===== src/rtl/muldiv_unit_if.sv =====
// muldiv_pkg: RV32M operation codes from ALU control.
// muldiv_if: start/done request bus between datapath and muldiv_unit.
package muldiv_pkg;
  localparam logic [4:0] ALU_MUL    = 5'b10000;
  localparam logic [4:0] ALU_MULH   = 5'b10001;
  localparam logic [4:0] ALU_MULHSU = 5'b10010;
  localparam logic [4:0] ALU_MULHU  = 5'b10011;
  localparam logic [4:0] ALU_DIV    = 5'b10100;
  localparam logic [4:0] ALU_DIVU   = 5'b10101;
  localparam logic [4:0] ALU_REM    = 5'b10110;
  localparam logic [4:0] ALU_REMU   = 5'b10111;
endpackage

interface muldiv_if #(
  parameter int XLEN = 32
);
  logic            start;
  logic [4:0]      alu_function;
  logic [XLEN-1:0] operand_a;
  logic [XLEN-1:0] operand_b;
  logic            flush;
  logic            busy;
  logic            done;
  logic [XLEN-1:0] result;

  modport master (
    output start, alu_function,
    output operand_a, operand_b, flush,
    input  busy, done, result
  );

  modport slave (
    input  start, alu_function,
    input  operand_a, operand_b, flush,
    output busy, done, result
  );
endinterface


===== src/rtl/muldiv_unit.sv =====
// muldiv_unit: iterative RV32M multiply/divide, one bit per cycle.
// Define MULDIV_FAST_MUL_EN for single-cycle multiplies.
module muldiv_unit
  import muldiv_pkg::*;
#(
  parameter int XLEN = 32
) (
  input  logic     clock,
  input  logic     reset_n,
  muldiv_if.slave  bus
);

  typedef enum logic [1:0] {
    IDLE,
    CALC,
    DONE
  } state_t;

  state_t state, state_n;

  logic [5:0]      cnt;
  logic [4:0]      op;
  logic            neg;
  logic [XLEN-1:0] mag, hi, lo;
  logic [XLEN-1:0] res_q;
  logic            busy_q, done_q;

  logic [4:0]      f;
  logic [XLEN-1:0] a, b;
  logic            a_neg, b_neg;
  logic            in_neg, fast;
  logic [XLEN-1:0] a_mag, b_mag, fres;
  logic            accept, last;

  logic [XLEN:0]     sum, rs, diff;
  logic [XLEN-1:0]   s_hi, s_lo, fin;
  logic [2*XLEN-1:0] prod, prodc;

`ifdef MULDIV_FAST_MUL_EN
  logic [2*XLEN-1:0] full, fullc;
`endif

  assign f      = bus.alu_function;
  assign a      = bus.operand_a;
  assign b      = bus.operand_b;
  assign last   = (cnt == 6'd31);
  assign accept = (state != CALC) && bus.start
               && !bus.flush;

  assign a_mag = a_neg ? -a : a;
  assign b_mag = b_neg ? -b : b;

`ifdef MULDIV_FAST_MUL_EN
  assign full  = {{XLEN{1'b0}}, a_mag}
               * {{XLEN{1'b0}}, b_mag};
  assign fullc = in_neg ? -full : full;
`endif

  // Decode the incoming op: operand signs and fast-path result.
  always_comb begin
    a_neg  = 1'b0;
    b_neg  = 1'b0;
    in_neg = 1'b0;
    fast   = 1'b0;
    fres   = '0;
    unique case (f)
      ALU_MUL, ALU_MULHU: ;
      ALU_MULH: begin
        a_neg  = a[XLEN-1];
        b_neg  = b[XLEN-1];
        in_neg = a[XLEN-1] ^ b[XLEN-1];
      end
      ALU_MULHSU: begin
        a_neg  = a[XLEN-1];
        in_neg = a[XLEN-1];
      end
      ALU_DIV: begin
        a_neg  = a[XLEN-1];
        b_neg  = b[XLEN-1];
        in_neg = a[XLEN-1] ^ b[XLEN-1];
        if (b == '0) begin
          fast = 1'b1;
          fres = '1;
        end else if (a == {1'b1, {(XLEN-1){1'b0}}}
                     && b == '1) begin
          fast = 1'b1;
          fres = a;
        end
      end
      ALU_DIVU: begin
        if (b == '0) begin
          fast = 1'b1;
          fres = '1;
        end
      end
      ALU_REM: begin
        a_neg  = a[XLEN-1];
        b_neg  = b[XLEN-1];
        in_neg = a[XLEN-1];
        if (b == '0) begin
          fast = 1'b1;
          fres = a;
        end else if (a == {1'b1, {(XLEN-1){1'b0}}}
                     && b == '1) begin
          fast = 1'b1;
          fres = '0;
        end
      end
      ALU_REMU: begin
        if (b == '0) begin
          fast = 1'b1;
          fres = a;
        end
      end
      default: fast = 1'b1;
    endcase
`ifdef MULDIV_FAST_MUL_EN
    if (f == ALU_MUL) begin
      fast = 1'b1;
      fres = fullc[XLEN-1:0];
    end else if (f == ALU_MULH || f == ALU_MULHSU
                 || f == ALU_MULHU) begin
      fast = 1'b1;
      fres = fullc[2*XLEN-1:XLEN];
    end
`endif
  end

  // One shift-add or restoring-divide step; op[2] marks divides.
  always_comb begin
    sum  = {1'b0, hi}
         + (lo[0] ? {1'b0, mag} : '0);
    rs   = {hi, lo[XLEN-1]};
    diff = rs - {1'b0, mag};
    s_hi = sum[XLEN:1];
    s_lo = {sum[0], lo[XLEN-1:1]};
    if (op[2]) begin
      if (!diff[XLEN]) begin
        s_hi = diff[XLEN-1:0];
        s_lo = {lo[XLEN-2:0], 1'b1};
      end else begin
        s_hi = rs[XLEN-1:0];
        s_lo = {lo[XLEN-2:0], 1'b0};
      end
    end
  end

  // Sign-correct the final step into the architectural result.
  always_comb begin
    prod  = {s_hi, s_lo};
    prodc = neg ? -prod : prod;
    fin   = neg ? -s_hi : s_hi;
    unique case (op)
      ALU_MUL:  fin = prodc[XLEN-1:0];
      ALU_MULH, ALU_MULHSU, ALU_MULHU:
                fin = prodc[2*XLEN-1:XLEN];
      ALU_DIV, ALU_DIVU:
                fin = neg ? -s_lo : s_lo;
      default: ;
    endcase
  end

  // Next-state logic; flush beats start and any step.
  always_comb begin
    state_n = state;
    unique case (state)
      IDLE, DONE: begin
        if (bus.flush)
          state_n = IDLE;
        else if (bus.start)
          state_n = fast ? DONE : CALC;
        else
          state_n = IDLE;
      end
      CALC: begin
        if (bus.flush)
          state_n = IDLE;
        else if (last)
          state_n = DONE;
      end
      default: state_n = IDLE;
    endcase
  end

  // State register with registered busy/done flags.
  always_ff @(posedge clock) begin
    if (!reset_n) begin
      state  <= IDLE;
      busy_q <= 1'b0;
      done_q <= 1'b0;
    end else begin
      state  <= state_n;
      busy_q <= (state_n == CALC);
      done_q <= (state_n == DONE);
    end
  end

  // Operand capture, iteration and result write-back.
  always_ff @(posedge clock) begin
    if (!reset_n) begin
      cnt   <= '0;
      op    <= '0;
      neg   <= 1'b0;
      mag   <= '0;
      hi    <= '0;
      lo    <= '0;
      res_q <= '0;
    end else if (accept) begin
      op  <= f;
      neg <= in_neg;
      cnt <= '0;
      hi  <= '0;
      mag <= f[2] ? b_mag : a_mag;
      lo  <= f[2] ? a_mag : b_mag;
      if (fast)
        res_q <= fres;
    end else if (state == CALC && !bus.flush) begin
      hi  <= s_hi;
      lo  <= s_lo;
      cnt <= cnt + 6'd1;
      if (last)
        res_q <= fin;
    end else if (state == CALC) begin
      cnt <= '0;
    end
  end

  assign bus.busy   = busy_q;
  assign bus.done   = done_q;
  assign bus.result = res_q;

endmodule


===== src/flat_wrapper.sv =====
// flat-port wrapper written by rule: the top's interface ports become plain ports
module muldiv_unit_flat import muldiv_pkg::*;
#(
  parameter int XLEN = 32
)
  (clock, reset_n, bus_start, bus_alu_function, bus_operand_a, bus_operand_b, bus_flush, bus_busy, bus_done, bus_result);
  muldiv_if #(.XLEN(XLEN)) bus_i ();
  input  logic clock;
  input  logic reset_n;
  input wire logic [$bits(bus_i.start)-1:0] bus_start;
  input wire logic [$bits(bus_i.alu_function)-1:0] bus_alu_function;
  input wire logic [$bits(bus_i.operand_a)-1:0] bus_operand_a;
  input wire logic [$bits(bus_i.operand_b)-1:0] bus_operand_b;
  input wire logic [$bits(bus_i.flush)-1:0] bus_flush;
  output wire logic [$bits(bus_i.busy)-1:0] bus_busy;
  output wire logic [$bits(bus_i.done)-1:0] bus_done;
  output wire logic [$bits(bus_i.result)-1:0] bus_result;
  assign bus_i.start = bus_start;
  assign bus_i.alu_function = bus_alu_function;
  assign bus_i.operand_a = bus_operand_a;
  assign bus_i.operand_b = bus_operand_b;
  assign bus_i.flush = bus_flush;
  assign bus_busy = bus_i.busy;
  assign bus_done = bus_i.done;
  assign bus_result = bus_i.result;
  muldiv_unit #(.XLEN(XLEN)) u_core (.clock(clock), .reset_n(reset_n), .bus(bus_i));
endmodule

===== config.mk =====
export PLATFORM = ihp-sg13g2
export DESIGN_NAME = muldiv_unit_flat
export DESIGN_NICKNAME = d
export VERILOG_FILES = /design/src/rtl/muldiv_unit_if.sv /design/src/rtl/muldiv_unit.sv /design/src/flat_wrapper.sv
export SDC_FILE = /design/constraint.sdc
export NUM_CORES = 1
export LEC_CHECK = 0
export BUFFER_PORTS_ARGS = -buffer_cell sg13g2_buf_2
export CORE_ASPECT_RATIO = 0.6
export CORE_MARGIN = 35
export CORE_UTILIZATION = 50
export CTS_CLUSTER_DIAMETER = 30
export DETAILED_ROUTE_END_ITERATION = 10
export PLACE_DENSITY = 0.67
export SYNTH_ARGS = -nofsm -noshare
export SYNTH_HDL_FRONTEND = slang
export SYNTH_SLANG_ARGS = --single-unit

===== constraint.sdc =====
create_clock -name clock -period 3.8 [get_ports clock]
set_input_delay 0.19 -clock clock [delete_from_list [all_inputs] [get_ports clock]]
set_output_delay 0.19 -clock clock [all_outputs]
set_load 0.05 [all_outputs]

* Yosys cells after proc, flatten, opt, wreduce, memory -nomap -nowiden *
Cells that the tools add are included.

cells by class
  $add $sub $neg = 8
  eq/ne operators = 23
  multiplexer cells = 39
  bitwise logic cells = 2
  reductions and logical operators = 23

operators by type and width
  kind                    number
  $mux W32                20
  $pmux W32 S3            2
  $neg A32 Y32            4
  $eq A5 B5 Y1 const B    14
  $eq A32 B32 Y1 const B  2
  $mux W64                1
  $neg A64 Y64            1
  $add A32 B33 Y33        1
  $sub A33 B32 Y33        1
  $logic_not A32 Y1       1
  $reduce_or A2 Y1        8
  $mux W6                 2
  $mux W2                 5
  $reduce_or A4 Y1        2
  $add A6 B1 Y6 const B   1
  $eq A6 B5 Y1 const B    1
  $mux W1                 6
  $reduce_bool A2 Y1      3
  $reduce_or A3 Y1        2
  $eq A2 B1 Y1 const B    2
  $eq A2 B2 Y1 const B    2
  $logic_and A1 B1 Y1     4
  $ne A2 B1 Y1 const B    2
  $pmux W2 S2             1
  7 further kinds         7

storage, ports and cells
  flip-flop bits (word level) = 144
  input bits = 73
  output and inout bits = 34

* Depth between registers and ports, before layout *
  depth in word-level cells = 10
  gate-level depth with buffers = 27

* Worst setup path before layout *
OpenSTA, ideal clock, no wires.

  path kind = flip-flop to flip-flop
  from = register u_core.mag[2]
  to = register u_core.res_q[29], in the netlist u_core.bus.result[29]
  library setup time = 126 ps
  arrival = 3078 ps
  data required time = 3674 ps
  slack = 596 ps
  stages on the path, launching flop included = 27
  buffers on the path = 9
  cell sequence = dfrbpq_1 > buf_8 > nand2b_2 > nor2b_1 > or4_1 > buf_8 > a21o_2 > buf_8 > a21o_2 > buf_4 > a21o_1 > a221oi_1 > buf_4 > buf_16 > buf_8 > nand4_1 > xnor2_1 > a21oi_2 > buf_8 > and4_1 > buf_1 > nand4_1 > or3_1 > a21o_1 > xnor2_1 > a221oi_1 > nor3_1

on the way
  cells in the longest elaborated chain, start to end = 9

RTL lines
  element                                       line                                    RTL
  start: declaration                            muldiv_unit.sv:24                       logic [XLEN-1:0] mag, hi, lo;
  start signal: assignment                      muldiv_unit.sv:213                      mag <= f[2] ? b_mag : a_mag;
  $sub A33 B32 Y33 or $mux W32 (tied branches)  muldiv_unit.sv:134, muldiv_unit.sv:132
  $mux W1, or another cell as far along         muldiv_unit.sv:138                      if (!diff[XLEN]) begin
  $mux W32                                      muldiv_unit.sv:137                      if (op[2]) begin
  $neg A64 Y64, or another cell as far along    muldiv_unit.sv:151                      prodc = neg ? -prod : prod;
  $mux W64, or another cell as far along        muldiv_unit.sv:151
  $pmux W32 S3 *                                muldiv_unit.sv:153                      unique case (op)
  $mux W32 *                                    muldiv_unit.sv:221                      if (last)
  $mux W32 *                                    muldiv_unit.sv:217                      end else if (state == CALC && !bus.flush) begin
  $mux W32 *                                    muldiv_unit.sv:208                      end else if (accept) begin
  end signal: assignment                        muldiv_unit.sv:216                      res_q <= fres;
  end signal: assignment                        muldiv_unit.sv:222                      res_q <= fin;
  end: declaration                              muldiv_unit.sv:25                       logic [XLEN-1:0] res_q;

Mark *: on every way between the ends. The rest lies on a longest branch, timed or not. The select of a mux whose other input is x is not followed.
A chain may end at the register's enable or synchronous reset.

* Worst setup path in the final report *
  from = register u_core.hi[14]
  to = register u_core.res_q[6], in the netlist u_core.bus.result[6]

on the way
  cells in the longest elaborated chain, start to end = 9

RTL lines
  element                                     line                RTL
  start: declaration                          muldiv_unit.sv:24
  start signal: assignment                    muldiv_unit.sv:218  hi <= s_hi;
  $sub A33 B32 Y33 *                          muldiv_unit.sv:134  diff = rs - {1'b0, mag};
  $mux W1 or $mux W32 (tied branches)         muldiv_unit.sv:138
  $mux W32                                    muldiv_unit.sv:137
  $neg A64 Y64, or another cell as far along  muldiv_unit.sv:151
  $mux W64, or another cell as far along      muldiv_unit.sv:151
  $pmux W32 S3 *                              muldiv_unit.sv:153
  $mux W32 *                                  muldiv_unit.sv:221
  $mux W32 *                                  muldiv_unit.sv:217
  $mux W32 *                                  muldiv_unit.sv:208

Marks and branches as above.

==> results.ini <==
[worst_setup_path]
crit_fanout = 8
critical_path_class = reg2reg
path_delay_family = compound AO/OA/AOI/OAI gates
r2r-end = u_core.bus.result[6]
crit_chain = buf_2, xnor2_1, nand4_1, nor4_2, nand3_1, a21o_1, a221oi_1, buf_2, buf_2, o21ai_1, a221oi_1, nand3_1, or2_1, o21ai_1, xnor2_1, o21ai_1, o21ai_1, o21ai_1, and2_1
r2r-start = u_core.hi[14]
cp_num_buf_inv = 3
cp-start-kind = flip-flop
slowest_stage = o21ai_1
max_stage_delay_ps = 390
cp.required_ps = 3980
worst-r2r-cell-count = 19
critPathArrivalTime_ps = 3880
endpoint_kind = flip-flop
regToRegSetupSlack_ps = 100
path_depth = 19
crit_path_frequent_cell = o21ai_1

[placed_design]
detailedPlace.worstSlack_ps = 139
dpl_cell_area_mm2 = 0.0351
place_inst = 3117
portBuffers = 106
dpl.hpwl_mm = 86.3
gp_congestion = 0.560

[synthesis]
yosys_warnings = 1
synth_flop_cell = dfrbpq_1
synth-xor-area-share_pct = 9.03
ys_types = 41
ys_ff_latch = 142
synthCells = 2954
netlist.area_leader.share_pct = 20.0
synth_compound_gate_area_share_pct = 20.6
synthSimpleGateAreaFrac_pct = 32.7
syn_area_per_cell_um2 = 11.8
seq_area_frac_synth_pct = 20.0
synthMuxAreaShare_pct = 4.96
yosys.area.top_type = dfrbpq_1
synth_comb_area_leader = simple AND/OR/NAND/NOR gates
netlist_area_mm2 = 0.0347
synth.area.top_cells = dfrbpq_1, nor2_1, o21ai_1

[layout]
final_common_cell = nor2_1
seq_area_mm2 = 0.00696
diodes = 0
stdcell_area_mm2 = 0.0377
fin_nets = 3263
finalNonFillerCells = 3202
multiInputGateArea_mm2 = 0.0234
drive_above_1_share_pct = 6.96
fill_cells = 4026
mostFrequentLayoutCells = nor2_1, nand2_1, buf_1
area_delta_synth_final_pct = 8.45

[timing]
fanout_violations = 1
period_share_pct = 97.3
holdWs_ps = 107
relSlewSlack_pct = 78.7
tightest_slew_ps = 534
max_freq_mhz = 270
setup_slack_ps = 102
setup_violations = 0
min_period_ps = 3700
maxSlewViolCount = 0
finClkSkew_ps = 10.7
hold_viol_final = 0

[power]
power_mw = 5.78
p_leak_nw = 2060
ir_worst_vdd_v = 0.00468
p_per_area_mw_per_mm2 = 154

[routing]
route.metal4.wl_mm = 5.27
routedWlPerCell_um = 32.3
route.layer.metal2.wl_mm = 42.7
metal3_length_mm = 53.6
viasPerCell = 6.79
first_iter_violations = 1883
final_antenna_net_count = 0
wirelength_mm = 103
vias = 21727
drt_first_pass_iters = 5
drc = 0

[die]
std_cell_rows = 53
n_tap_cell = 0
core_area_mm2 = 0.0681
floorplan.initialDensity_pct = 51.0
pin_count = 107
die_area_mm2 = 0.112
dieWidth_um = 410
die_h_um = 274

[global_routing]
antenna_found_initial = 0
grt_pass1_wl_mm = 153
first_global_vias = 21315
grt_usage_pct = 11.6
grt_overflow = 0
grt_start_max_net_pins = 17

[run_status]
violations = max-fanout violations
status = finished with violations

[clocking]
numCtsBuffers = 49
clk_latency_ps = 300
tritoncts = done
cts-root-buf = buf_16
clock-sinks = 142
clk_pin_slew_ps = 20
htreeDepth = 5
clockBufferDepth = 3

[worst_hold_path]
hold_class = in2reg
min_path_cells = 3
hp-start = bus_alu_function[4]
hold_end = u_core.op[4]

[run]
drv_cap = 0

[kinds of logic after synthesis]
family	count (synthesis)
other	1
AOI/OAI and AO/OA	721
buffers and inverters	481
xor gates and xnor gates	216
muxes	95
DFF	142
and+or+nand+nor	1298
[through the flow]
stage | setup TNS (ps) | utilization (%)
finish | 0 | 55.3
global placement | 0 | 51.6
detailed placement | 0 | 51.6
floorplan | 0 | -
global route | -43.4 | 55.3
CTS | 0 | 54.9
[synth_stat cells, types with 2 or more instances]
master and n:
a21o_1 42, a21o_2 2, a21oi_1 269, a21oi_2 5
a221oi_1 62, a22oi_1 56, and2_1 64, and3_1 20
and4_1 25, buf_1 238, buf_16 6, buf_2 94
buf_4 34, buf_8 23, dfrbpq_1 142, inv_1 82
inv_2 3, mux2_1 95, nand2_1 322, nand2b_1 83
nand2b_2 2, nand3_1 92, nand3b_1 16, nand4_1 56
nor2_1 357, nor2_2 2, nor2b_1 56, nor2b_2 5
nor3_1 75, nor3_2 6, nor4_1 32, nor4_2 12
o21ai_1 285, or2_1 35, or3_1 23, or4_1 14
xnor2_1 144, xor2_1 72
[cell type report]
cell class / instances / share of cell area [%]
tie: 142 / 2.74
sequential: 142 / 18.5
timing repair buffer: 439 / 9.19
multi-input combinational: 2330 / 62.2
clock inverter: 14 / 0.202
inverter: 86 / 1.27
clock buffer: 49 / 5.90
[flip-flops by register name, summed over array words and instances (netlist names)]
register	cells
u_core.cnt	6
u_core.lo	32
u_core.bus.result	32
u_core.hi	32
u_core.neg	1
u_core.state	1
u_core.mag	32
u_core.bus.done	1
u_core.op	5
[power breakdown]
part / internal (mW) / switching, mW / total [mW]
combinational: 0.372 / 0.685 / 1.06
sequential: 2.09 / 0.0382 / 2.13
clock: 1.88 / 0.719 / 2.60
total: 4.34 / 1.44 / 5.78
[routing by layer]
metal	vias up	share of wire, %	track usage [%]
Metal1	10439	-	-
Metal2	10127	41	23.0
Metal3	1056	52	22.6
Metal4	105	5.1	0.154
Metal5	-	1.8	0.402
[worst register-to-register path, stage delays in order (launching register included)]
cell      delay (ps)
dfrbpq_1         220
buf_2            160
xnor2_1          120
nand4_1          180
nor4_2           260
nand3_1          190
a21o_1           140
a221oi_1         220
buf_2            160
buf_2            140
o21ai_1           90
a221oi_1         190
nand3_1          300
or2_1            190
o21ai_1          170
xnor2_1          160
o21ai_1          110
o21ai_1          390
o21ai_1          120
and2_1           100
[worst max path at each step]
stage                              from               endpoint  slack [ps]
after detailed placement  u_core.mag[2]  u_core.bus.result[26]         140
after CTS                 u_core.mag[2]  u_core.bus.result[26]          90
after global routing      u_core.lo[31]  u_core.bus.result[29]         -20
after global placement    u_core.mag[2]   u_core.bus.result[6]         270
final                     u_core.hi[14]   u_core.bus.result[6]         100
after floorplan           u_core.mag[2]  u_core.bus.result[29]         600
[timing repair]
item | CTS | global route
endpoints found under the hold margin | 0 | 0
setup buffers | 0 | 22
hold buffers | 0 | 0
resized for setup | 0 | 12
setup endpoints to repair | 0 | 22
(Power assumes the default switching activity.)
